--- config.mk ---
export PLATFORM = asap7
export DESIGN_NAME = dadda_mac_pipe_flat
export DESIGN_NICKNAME = d
export VERILOG_FILES = /design/src/rtl/dadda_mac_pipe_if.sv /design/src/rtl/dadda_mac_pipe.sv /design/src/flat_wrapper.sv
export SDC_FILE = /design/constraint.sdc
export NUM_CORES = 1
export LEC_CHECK = 0
export BUFFER_PORTS_ARGS = -buffer_cell BUFx2_ASAP7_75t_R
export CAP_MARGIN = 20
export CORE_ASPECT_RATIO = 0.75
export CORE_MARGIN = 1.2
export CORE_UTILIZATION = 43
export CORNER = TC
export DETAILED_ROUTE_END_ITERATION = 12
export HOLD_SLACK_MARGIN = 6.0
export MAX_ROUTING_LAYER = M5
export SKIP_LAST_GASP = 1
export SLEW_MARGIN = 0
export SYNTH_ARGS = -nofsm -noshare
export SYNTH_HDL_FRONTEND = slang
export SYNTH_SLANG_ARGS = --single-unit
--- constraint.sdc ---
# times in ps, capacitances in fF
create_clock -name clk -period 805 [get_ports clk]
set_input_delay 120.75 -clock clk [delete_from_list [all_inputs] [get_ports clk]]
set_output_delay 120.75 -clock clk [all_outputs]
set_load 1 [all_outputs]
--- src/rtl/dadda_mac_pipe_if.sv ---
// Handshake and data bundle for dadda_mac_pipe.
// master: the side that issues operands and consumes results.
// slave:  the MAC pipeline itself.
interface dadda_mac_pipe_if #(
    parameter int WIDTH = 4,
    parameter int ACC_W = 2*WIDTH+4
);
    logic                      in_valid;
    logic                      in_ready;
    logic signed [WIDTH-1:0]   a;
    logic signed [WIDTH-1:0]   b;
    logic                      acc_en;
    logic                      acc_clr;
    logic                      out_valid;
    logic                      out_ready;
    logic signed [2*WIDTH-1:0] prod;
    logic signed [ACC_W-1:0]   acc;
    logic                      acc_ovf;

    modport master (
        output in_valid, a, b, acc_en, acc_clr, out_ready,
        input  in_ready, out_valid, prod, acc, acc_ovf
    );

    modport slave (
        input  in_valid, a, b, acc_en, acc_clr, out_ready,
        output in_ready, out_valid, prod, acc, acc_ovf
    );
endinterface

--- src/rtl/dadda_mac_pipe.sv ---
// Two-stage pipelined signed multiply-accumulate.
// Stage 1: Baugh-Wooley partial products reduced by a Dadda tree to a
//          carry-save pair (z0, z1).
// Stage 2: carry-propagate add with the residual correction constant,
//          then the optional accumulate with a sticky overflow flag.
// Build option: define DADDA_MAC_SAT_EN to clamp the accumulator on
// overflow; otherwise it wraps. The port list is the same in both builds.
module dadda_mac_pipe #(
    parameter int WIDTH = 4,
    parameter int ACC_W = 2*WIDTH+4
) (
    input  logic            clk,
    input  logic            rst,
    dadda_mac_pipe_if.slave bus
);
    localparam int PW   = 2*WIDTH;
    localparam int MAXH = 2*WIDTH + 2;
    localparam int NSTG = 16;
    // Baugh-Wooley needs 2^WIDTH + 2^(PW-1) added to the inverted-sign-row
    // partial products. The tree absorbs 2^(WIDTH-1) + 2^(PW-1) as constant
    // bits; the remaining 2^(WIDTH-1) is left for the final adder.
    localparam logic [PW-1:0] CORR = PW'(1) << (WIDTH-1);
`ifdef DADDA_MAC_SAT_EN
    localparam logic signed [ACC_W-1:0] ACC_MAX = {1'b0, {(ACC_W-1){1'b1}}};
    localparam logic signed [ACC_W-1:0] ACC_MIN = {1'b1, {(ACC_W-1){1'b0}}};
`endif

    function automatic logic add_ovf(input logic signed [ACC_W-1:0] x,
                                     input logic signed [ACC_W-1:0] y,
                                     input logic signed [ACC_W-1:0] s);
        return (x[ACC_W-1] == y[ACC_W-1]) && (s[ACC_W-1] != x[ACC_W-1]);
    endfunction

    function automatic logic signed [ACC_W-1:0] sat_add(input logic signed [ACC_W-1:0] x,
                                                        input logic signed [ACC_W-1:0] y);
        logic signed [ACC_W-1:0] s;
        s = x + y;
`ifdef DADDA_MAC_SAT_EN
        if (add_ovf(x, y, s)) s = y[ACC_W-1] ? ACC_MIN : ACC_MAX;
`endif
        return s;
    endfunction

    logic          vld_p1, vld_p2;
    logic          s2_load;
    logic [PW-1:0] z0_c, z1_c;
    logic [PW-1:0] z0_p1, z1_p1;
    logic          acc_en_p1, acc_clr_p1;

    logic signed [PW-1:0]    prod_c;
    logic signed [ACC_W-1:0] p_c, acc_c;
    logic                    ovf_c;
    logic signed [PW-1:0]    prod_p2;
    logic signed [ACC_W-1:0] acc_p2;
    logic                    ovf_p2;

    assign s2_load      = vld_p1 && (!vld_p2 || bus.out_ready);
    assign bus.in_ready = !vld_p1 || s2_load;

    // Partial-product matrix and Dadda reduction down to two rows.
    always_comb begin
        logic mat [PW][MAXH];
        int   h [PW];
        int   dlist [NSTG];
        logic x, y, w;
        x = 1'b0;
        y = 1'b0;
        w = 1'b0;
        z0_c = '0;
        z1_c = '0;
        for (int c = 0; c < PW; c++) begin
            h[c] = 0;
            for (int r = 0; r < MAXH; r++) mat[c][r] = 1'b0;
        end
        for (int i = 0; i < WIDTH; i++) begin
            for (int j = 0; j < WIDTH; j++) begin
                mat[i+j][h[i+j]] = (bus.a[i] & bus.b[j]) ^ ((i == WIDTH-1) != (j == WIDTH-1));
                h[i+j]++;
            end
        end
        mat[WIDTH-1][h[WIDTH-1]] = 1'b1;
        h[WIDTH-1]++;
        mat[PW-1][h[PW-1]] = 1'b1;
        h[PW-1]++;
        dlist[0] = 2;
        for (int k = 1; k < NSTG; k++) dlist[k] = (dlist[k-1] * 3) / 2;
        // Targets above the tallest column leave it untouched, so walking the
        // whole sequence top-down applies exactly the Dadda stages needed.
        for (int s = NSTG-1; s >= 0; s--) begin
            for (int c = 0; c < PW; c++) begin
                for (int k = 0; k < MAXH; k++) begin
                    if (h[c] > dlist[s]) begin
                        if (h[c] == dlist[s] + 1) begin
                            x = mat[c][h[c]-2];
                            y = mat[c][h[c]-1];
                            mat[c][h[c]-2] = x ^ y;
                            h[c] = h[c] - 1;
                            if (c + 1 < PW) begin
                                mat[c+1][h[c+1]] = x & y;
                                h[c+1]++;
                            end
                        end else begin
                            x = mat[c][h[c]-3];
                            y = mat[c][h[c]-2];
                            w = mat[c][h[c]-1];
                            mat[c][h[c]-3] = x ^ y ^ w;
                            h[c] = h[c] - 2;
                            if (c + 1 < PW) begin
                                mat[c+1][h[c+1]] = (x & y) | (x & w) | (y & w);
                                h[c+1]++;
                            end
                        end
                    end
                end
            end
        end
        for (int c = 0; c < PW; c++) begin
            z0_c[c] = (h[c] > 0) ? mat[c][0] : 1'b0;
            z1_c[c] = (h[c] > 1) ? mat[c][1] : 1'b0;
        end
    end

    // Pipeline occupancy; everything in flight is dropped on reset.
    always_ff @(posedge clk or posedge rst) begin
        if (rst) begin
            vld_p1 <= 1'b0;
            vld_p2 <= 1'b0;
        end else begin
            if (bus.in_ready) vld_p1 <= bus.in_valid;
            if (s2_load) vld_p2 <= 1'b1;
            else if (bus.out_ready) vld_p2 <= 1'b0;
        end
    end

    // ---- stage 1 boundary: carry-save pair and accumulate controls ----
    always_ff @(posedge clk) begin
        if (bus.in_ready && bus.in_valid) begin
            z0_p1      <= z0_c;
            z1_p1      <= z1_c;
            acc_en_p1  <= bus.acc_en;
            acc_clr_p1 <= bus.acc_clr;
        end
    end

    // Final add and accumulate decision for the transaction in stage 1.
    always_comb begin
        prod_c = z0_p1 + z1_p1 + CORR;
        p_c    = ACC_W'(prod_c);
        acc_c  = acc_p2;
        ovf_c  = ovf_p2;
        if (acc_clr_p1) begin
            acc_c = acc_en_p1 ? p_c : '0;
            ovf_c = 1'b0;
        end else if (acc_en_p1) begin
            acc_c = sat_add(acc_p2, p_c);
            ovf_c = ovf_p2 | add_ovf(acc_p2, p_c, acc_p2 + p_c);
        end
    end

    // ---- stage 2 boundary: product, accumulator, sticky overflow ----
    always_ff @(posedge clk or posedge rst) begin
        if (rst) begin
            prod_p2 <= '0;
            acc_p2  <= '0;
            ovf_p2  <= 1'b0;
        end else if (s2_load) begin
            prod_p2 <= prod_c;
            acc_p2  <= acc_c;
            ovf_p2  <= ovf_c;
        end
    end

    assign bus.out_valid = vld_p2;
    assign bus.prod      = prod_p2;
    assign bus.acc       = acc_p2;
    assign bus.acc_ovf   = ovf_p2;
endmodule

--- src/flat_wrapper.sv ---
// flat-port wrapper written by rule: the top's interface ports become plain ports
module dadda_mac_pipe_flat 
#(
    parameter int WIDTH = 4,
    parameter int ACC_W = 2*WIDTH+4
)
  (clk, rst, bus_in_valid, bus_a, bus_b, bus_acc_en, bus_acc_clr, bus_out_ready, bus_in_ready, bus_out_valid, bus_prod, bus_acc, bus_acc_ovf);
  dadda_mac_pipe_if #(.WIDTH(WIDTH), .ACC_W(ACC_W)) bus_i ();
  input  logic clk;
  input  logic rst;
  input wire logic [$bits(bus_i.in_valid)-1:0] bus_in_valid;
  input wire logic [$bits(bus_i.a)-1:0] bus_a;
  input wire logic [$bits(bus_i.b)-1:0] bus_b;
  input wire logic [$bits(bus_i.acc_en)-1:0] bus_acc_en;
  input wire logic [$bits(bus_i.acc_clr)-1:0] bus_acc_clr;
  input wire logic [$bits(bus_i.out_ready)-1:0] bus_out_ready;
  output wire logic [$bits(bus_i.in_ready)-1:0] bus_in_ready;
  output wire logic [$bits(bus_i.out_valid)-1:0] bus_out_valid;
  output wire logic [$bits(bus_i.prod)-1:0] bus_prod;
  output wire logic [$bits(bus_i.acc)-1:0] bus_acc;
  output wire logic [$bits(bus_i.acc_ovf)-1:0] bus_acc_ovf;
  assign bus_i.in_valid = bus_in_valid;
  assign bus_i.a = bus_a;
  assign bus_i.b = bus_b;
  assign bus_i.acc_en = bus_acc_en;
  assign bus_i.acc_clr = bus_acc_clr;
  assign bus_i.out_ready = bus_out_ready;
  assign bus_in_ready = bus_i.in_ready;
  assign bus_out_valid = bus_i.out_valid;
  assign bus_prod = bus_i.prod;
  assign bus_acc = bus_i.acc;
  assign bus_acc_ovf = bus_i.acc_ovf;
  dadda_mac_pipe #(.WIDTH(WIDTH), .ACC_W(ACC_W)) u_core (.clk(clk), .rst(rst), .bus(bus_i));
endmodule
---- Yosys cells after proc, flatten, opt, wreduce, memory -nomap -nowiden ----
Index checks and enable logic that the tools add are counted.
word-level totals
  memory bits (writable) .................. 0
  bits of input ports ..................... 14
  word-level logic and storage cells ...... 86
  bits in latches ......................... 0
  memories kept ........................... 0
  output and inout bits ................... 23
  ROM bits ................................ 0
  flip-flop bits (word level) ............. 38
cells by class
  shift-type cells ........................ 0
  equal/unequal tests ..................... 2
  multipliers ............................. 0
  $add $sub $neg .......................... 3
  divide/modulo/power cells ............... 0
  magnitude comparators ................... 0
  muxes and demuxes ....................... 7
  reductions and logical operators ........ 10
  bitwise operators ....................... 55
operators by type and width
  operator                                      count
  2-to-1 mux 12 bit                             3
  bitwise AND 1 bit                             30
  adder 12 x 8 -> 12 bit                        1
  bitwise XOR 1 bit                             10
  bitwise OR 1 bit                              9
  adder 8 x 4 -> 8 bit (second input constant)  1
  adder 8 x 7 -> 8 bit                          1
  inverter 1 bit                                6
  2-to-1 mux 1 bit                              4
  nonzero test 2 bit                            2
  logical AND 1 bit                             3
  zero test 1 bit                               2
  logical OR 1 bit                              2
  AND reduction 2 bit                           1
  == test 1 bit                                 1
  != test 1 bit                                 1

---- Depth between registers and ports, before layout ----
Gate-level depths: netlist of run 1.
  depth in word-level cells ............... 11
  depth in mapped cells ................... 16

---- Worst setup path before layout of run 1 ----
No wires, ideal clock.
  path kind ............................... reg2reg
  start point ............................. register u_core.z0_p1[1]
  end point ............................... register u_core.acc_p2[10] (netlist: u_core.bus.acc[10])
  data arrival time ....................... 473.8 ps
  stages on the path, launching flop included .. 16
  setup slack ............................. 312.3 ps
  setup time .............................. 19.0 ps
  data required time ...................... 786.0 ps
  cell sequence ........................... DFFHQNx1 > NOR2x1 > FAx1 > INVx1 > FAx1 > INVx1 > FAx1 > INVx1 > FAx1 > INVx1 > FAx1 > OA31x2 > NOR3x1 > AO32x1 > XNOR2x2 > AO21x1
on the way
  cells in the longest elaborated chain, start to end .. 5
  elaborated cells between the ends (all ways) .. 6
  those cells by class .................... add/sub (3); mux (3)
ends and longest elaborated chain
  element                     RTL line               text
  start, declared             dadda_mac_pipe.sv:47   logic [PW-1:0] z0_p1, z1_p1;
  start signal, assigned      dadda_mac_pipe.sv:138  z0_p1 <= z0_c;
  adder 8 x 7 -> 8 bit        dadda_mac_pipe.sv:147  prod_c = z0_p1 + z1_p1 + CORR;
  adder 8 x 4 -> 8 bit        dadda_mac_pipe.sv:147
  named net u_core.prod_c[2]  dadda_mac_pipe.sv:50   logic signed [PW-1:0] prod_c;
  adder 12 x 8 -> 12 bit      dadda_mac_pipe.sv:37   s = x + y;
  2-to-1 mux 12 bit           dadda_mac_pipe.sv:154  end else if (acc_en_p1) begin
  2-to-1 mux 12 bit           dadda_mac_pipe.sv:151  if (acc_clr_p1) begin
  end signal, assigned        dadda_mac_pipe.sv:164  acc_p2 <= '0;
  end signal, assigned        dadda_mac_pipe.sv:168  acc_p2 <= acc_c;
  end, declared               dadda_mac_pipe.sv:54   logic signed [ACC_W-1:0] acc_p2;
The timed path passes the listed nets, and every way through them passes these cells. The select of a mux whose other input is x is not followed.
A chain may end at the register's enable or synchronous reset.

---- Worst setup path in the final report of run 1 ----
Same ends and word-level chain as after synthesis.

==> summary.txt, run 1 <==
Global routing
  • First-pass GRT wire length: ~1200 microns
  • Grt ovf: 0
  • Largest net degree at the start of global routing: 24
  • Vias in the first global route: 2542
  • Total track usage: 8.71%

Synth
  • Sequential-to-total area share from yosys stat: about 34%
  • Area contributors post-synth: DFFASRHQNx1 22%, DFFHQNx1 11%, AO21x1 5.4%
  • Synth area leader: DFFASRHQNx1
  • Share of flip-flops with an asynchronous set or reset: approximately three fifths
  • Main synth FF type: DFFASRHQNx1
  • Netlist cell types: 40
  • Synth warn: 1
  • #FFs+latches synth: 38
  • Area of the mapped netlist: 38.9 sq um
  • Mapped Avg Cell Area: about 0.13 sq um
  • Cells after synthesis: 301
  • Yosys top cell area share: around 22%

Place
  • I/O Buffers: 36
  • Placed Area: 43.2 sq um
  • DPL Wire Length: approximately 570 microns
  • Dpl ws: 283 ps
  • Final RePlAce weighted congestion: 0.578

Finish
  • Filler cells: 479
  • Design area: about 44 sq um
  • Layout Nets: 376
  • Register Area: between 10 and 15 sq um
  • Multi-input gate area: between 20 and 25 sq um
  • Commonest non-fill, non-tap cell in the layout: INVx1
  • Antenna diodes: 0
  • Commonest non-fill, non-tap cells in the layout: 44 x INVx1, 36 x BUFx2, 24 x AO21x1, 23 x DFFASRHQNx1, 23 x TIEHIx1
  • Layout area overhead: 13.0%
  • Layout cell share with drive strength beyond 1: 33.2%

Timing
  • Clk_skew: 3.68 ps
  • Part of the cycle the worst path needs: 65.2%
  • Final Hold Fails: 0
  • Final min period: 525 ps
  • Max Slew Vio Count: 0
  • Max Clk Rate: between 1500 and 2000 MHz
  • Worst-Margin Slew: 203 ps
  • Post-Route Setup TNS: 0 ps
  • Setup ws final: 280 ps
  • Hold Slack: 55.8 ps
  • RSZ-0062 raised after global routing: no
  • Finish-stage setup viols: 0
  • Max_slew headroom: 36.6%

Pwr
  • Peak supply drop: about 3.0 mV
  • P_leak: 30.2 nW
  • Pwr per Cell Area: 6810 nW/um^2

Route
  • Residual DRC: 0
  • Routed WL: 756 microns
  • Vias: 2762
  • Wire length per cell: 1.83 microns
  • DR vias/cell: 6.69
  • Initial DRC count: 57
  • Post-route ant nets: 0
  • Detailed Routing Iterations Pass 1: 4

Min path
  • Min-Delay Path Class: flop to flop

Critical path
  • CP arrival: 567 ps
  • CP Max Fanout: 4
  • Critical path endpoint category: flop
  • WS Path Type: flop to flop
  • Crit path required time: 847 ps
  • Startpoint Class: flop

Floorplanning
  • I/O pin total: 37
  • Rows: 29
  • Die ar.: 142 sq um
  • Initial Util: 45.5%
  • Core ar.: 85.4 sq um
  • Vert. Die Dim: 10.6 microns
  • Die width: 13.4 microns

Clock tree
  • Total clock sinks: 38
  • CTS Hold Bufs: 0
  • Clock transition at path regs: 25 ps
  • Clock latency on the worst-skew pair: ~57 ps
  • CTS tree: built
  • Post-CTS sizing: 0
  • Setup Buffers After CTS: 0
  • Clk buf depth: 2
  • CTS Buf Count: 5
  • H-tree Lvls: 2
  • Root buffer cell: BUFx4

Job
  • Max-cap violations: 0

Outcome
  • Status: complete, no violations
[cells in the mapped netlist (3+ instances only)]
library cell  number
OA21x2            15
OA211x2            6
AO21x1            24
OR3x1             13
DFFHQNx1          15
BUFx2             10
AND2x2            16
DFFASRHQNx1       23
AOI21x1           10
NAND2x1           16
AOI211x1           3
AND4x1             5
OR2x2             14
MAJx2              5
OAI22x1            5
XNOR2x2            9
OR4x1              4
AND3x1            16
NOR2x1            11
FAx1               8
XOR2x2             3
OAI21x1            4
INVx1             44
[metal layers]
layer / vias up / track usage, % / routed length, microns
M1: 1079 / - / -
M2: 1522 / 17.7 / 357
M3: 137 / 11.6 / 319
M4: 24 / 1.80 / 55
M5: 0 / 1.76 / 24
M6: 0 / - / 0
M7: - / - / 0
[cell type report]
type | instances | area share, %
inverter | 44 | 4.38
tie | 23 | 2.29
multi-input combinational | 206 | 52.0
clock inverter | 3 | 0.564
clock buffer | 5 | 1.16
timing repair buffer | 36 | 5.97
tap | 58 | 3.85
sequential | 38 | 29.8
[flip-flops by register name (all words and copies together), names as in the netlist]
| signal | cells |
|---|---|
| u_core.acc_clr_p1 | 1 |
| u_core.acc_en_p1 | 1 |
| u_core.z0_p1 | 7 |
| u_core.bus.out_valid | 1 |
| u_core.vld_p1 | 1 |
| u_core.bus.acc_ovf | 1 |
| u_core.z1_p1 | 6 |
| u_core.bus.prod | 8 |
| u_core.bus.acc | 12 |
[cell families (layout without fill, tap and decap cells)]
family	after synthesis	after routing	synth area share (%)
simple gates	101	101	23.8
compound gates	78	78	23.2
buf+inv	56	88	7.42
flops	38	38	33.7
xor+xnor	14	14	5.85
fa+ha+maj	13	13	5.89
other cells	1	23	0.112
[path summary, 6_finish.rpt]
kind | from | endpoint | slack (ps) | depth (start not counted)
worst max-delay path | u_core.z0_p1[1] | u_core.bus.acc[10] | 280 | 15
worst min-delay path | u_core.bus.acc[2] | u_core.bus.acc[2] | 56 | 1
worst max register to register | u_core.z0_p1[1] | u_core.bus.acc[10] | 280 | 15
worst min register to register | u_core.bus.acc[2] | u_core.bus.acc[2] | 56 | 1
max in group asynchronous | rst | u_core.bus.acc[6] | 659 | 2
min in group asynchronous | rst | u_core.bus.prod[1] | 110 | 2
[power breakdown]
group / switching, W / internal, W / total [W]
logic: 0.0000860 / 0.0000862 / 0.000172
registers: 0.0000185 / 0.0000747 / 0.0000932
clock network: 0.0000212 / 0.0000130 / 0.0000342
total: 0.000126 / 0.000174 / 0.000300
[critical path, stage by stage (launching register included)]
cell	delay, ps
DFFHQNx1	70
NOR2x1	22
FAx1	60
INVx1	27
FAx1	37
INVx1	21
FAx1	24
INVx1	18
FAx1	23
INVx1	18
FAx1	41
OA31x2	52
NOR3x1	17
AO32x1	33
XNOR2x2	29
AO21x1	17
[through the flow]
| stage | cells | total power (W) | util (%) |
|---|---|---|---|
| finish | 413 | 0.000300 | 51.5 |
| global route | 413 | 0.000313 | 51.5 |
| CTS | 413 | 0.000301 | 51.5 |
| detailed placement | 405 | 0.000267 | 50.6 |
| global placement | 405 | 0.000266 | 50.6 |
| floorplan | 323 | 0.000243 | - |
(Power assumes the default switching activity.)
==> inputs of run 2 (changes only) <==
==> constraint.sdc (replaced) <==
# times in ps, capacitances in fF
create_clock -name clk -period 510 [get_ports clk]
set_input_delay 76.5 -clock clk [delete_from_list [all_inputs] [get_ports clk]]
set_output_delay 76.5 -clock clk [all_outputs]
set_load 1 [all_outputs]
==> summary.txt, run 2 (same netlist as run 1, synthesis figures left out) <==
Outcome
  • Status: complete, no violations

Clock tree
  • CTS tree: built
  • CTS Buf Count: 5 (unchanged)
  • Root buffer cell: BUFx4
  • Total clock sinks: 38 (unchanged)
  • Clock latency on the worst-skew pair: 57 ps (about the same)
  • Clock transition at path regs: 23 ps (-2 ps)
  • Clk buf depth: 2 (unchanged)
  • H-tree Lvls: 2 (unchanged)

Global routing
  • Largest net degree at the start of global routing: 24 (unchanged)
  • First-pass GRT wire length: 1240 microns (+0.16%)
  • Total track usage: 8.71% (about the same)
  • Grt ovf: 0 (unchanged)
  • Vias in the first global route: 2576 (+1.3%)

Timing
  • Max Slew Vio Count: 0 (unchanged)
  • Max Clk Rate: 1990 MHz (+4.6%)
  • Post-Route Setup TNS: 0 ps (unchanged)
  • Finish-stage setup viols: 0 (unchanged)
  • Part of the cycle the worst path needs: 98.4% (+33 points)
  • Final min period: 502 ps (-23.2 ps)
  • Max_slew headroom: 35.9% (-0.73 points)
  • Final Hold Fails: 0 (unchanged)
  • RSZ-0062 raised after global routing: yes
  • Clk_skew: 3.31 ps (-0.368 ps)
  • Worst-Margin Slew: 205 ps (+2.35 ps)

Finish
  • Antenna diodes: 0 (unchanged)
  • Non-filler cells, final: 423 (+2.4%)
  • Layout cell share with drive strength beyond 1: 35.9% (+2.7 points)
  • Layout area overhead: 16.1%
  • Final core occ: 52.9% (+1.4 points)
  • Commonest non-fill, non-tap cell in the layout: INVx1
  • Largest register FFs: 12 (unchanged)
  • Commonest non-fill, non-tap cells in the layout: 42 x INVx1, 36 x BUFx2, 24 x AO21x1, 23 x DFFASRHQNx1, 23 x TIEHIx1
  • Layout Nets: 386 (+2.7%)

Route
  • Routed WL: 762 microns (+0.79%)
  • Residual DRC: 0 (unchanged)
  • Initial DRC count: 87 (+53%)
  • Wire length per cell: 1.80 microns (-1.6%)
  • DR vias/cell: 6.65 (-0.56%)
  • Post-route ant nets: 0 (unchanged)
  • Detailed Routing Iterations Pass 1: 4 (unchanged)
  • Vias: 2813 (+1.8%)

Pwr
  • Pwr per Cell Area: 11100 nW/um^2 (+63%)
  • Peak supply drop: 6.28 mV (+110%)
  • P_leak: 31.9 nW (+5.8%)

Critical path
  • Most used cell, CP: FAx1
  • Crit path largest cell delay: 58 ps (-11 ps)
  • CP arrival: 542 ps (-24 ps)
  • Crit path required time: 550 ps (-296 ps)
  • CP bufs+invs: 4 (unchanged)
  • Cells along the critical path: NOR2x1, FAx1, INVx1, FAx1, INVx1, FAx1, INVx1, FAx1, INVx1, FAx1, OA31x2, NOR3x1, AO32x1, XNOR2x2, AO21x1
  • Critical path endpoint category: flop
  • CP Max Fanout: 4 (unchanged)
  • WS Path Type: flop to flop
  • Startpoint Class: flop
  • Slowest CP cell: FAx1
  • Top cell family by delay on the critical path: adder cells

Min path
  • Min-Delay Path Class: input pin to flop

Floorplanning
  • Rows: 29 (unchanged)
  • Core ar.: 85.4 sq um (unchanged)
  • I/O pin total: 37 (unchanged)
  • Initial Util: 45.5% (unchanged)
  • Vert. Die Dim: 10.6 microns (unchanged)
  • Die ar.: 142 sq um (unchanged)
  • Die width: 13.4 microns (unchanged)

Job
  • Max-cap violations: 0 (unchanged)

Place
  • Final RePlAce weighted congestion: 0.570 (-1.4%)
  • DP Cell Count: 410 (+1.2%)
  • DPL Wire Length: 589 microns (+3.2%)
  • I/O Buffers: 36 (unchanged)
[run 2: repair_timing]
action	4_1_cts	5_1_grt
setup buffers	2	3
pin swaps	4	4
hold buffers	0	0
gates resized for setup	0	3
setup endpoints to repair	1	3
gates cloned	0	0
[run 2: per-layer routing]
layer,track usage (%),vias to the layer above,share of wire [%],routed length [microns]
M7,-,-,0,0
M6,-,0,0,0
M5,1.73,0,3.1,24
M4,2.02,25,7.7,59
M3,11.8,131,43,330
M2,17.3,1555,46,349
M1,-,1102,-,-
[run 2: cell type report]
cell class,count,area (sq um)
fill,469,40.3
multi-input combinational,206,22.9
sequential,38,13.1
timing repair buffer,46,3.50
inverter,44,1.95
tap,58,1.69
tie,23,1.01
clock buffer,7,0.919
clock inverter,1,0.0729
[run 2: final timing paths]
check / start / end / slack [ps] / depth (start not counted)
worst max-delay path: u_core.z0_p1[1] / u_core.bus.acc[10] / 8 / 15
worst min-delay path: bus_out_ready / u_core.bus.out_valid / 31 / 2
worst max register to register: u_core.z0_p1[1] / u_core.bus.acc[10] / 8 / 15
worst min register to register: u_core.bus.acc_ovf / u_core.bus.acc_ovf / 58 / 1
max in group asynchronous: rst / u_core.bus.acc[6] / 407 / 2
min in group asynchronous: rst / u_core.bus.prod[1] / 67 / 2
[run 2: where the power goes]
part,internal (W),switching (W)
Combinational,0.000148,0.000140
Sequential,0.000118,0.0000288
Clock,0.0000349,0.0000315
[run 2: metrics by stage]
| stage | hold WS [ps] | setup slack (ps) | total power, W | area (sq um) |
|---|---|---|---|---|
| after global routing | 29.8 | -19.1 | 0.000523 | 45.2 |
| after detailed placement | 57.8 | 2.65 | 0.000425 | 43.6 |
| after CTS | 30.7 | 0.965 | 0.000494 | 44.8 |
| final | 30.8 | 8.18 | 0.000502 | 45.2 |
| after global placement | 56.4 | 10.8 | 0.000423 | 43.6 |
| after floorplan | 55.1 | 17.3 | 0.000384 | 39.8 |
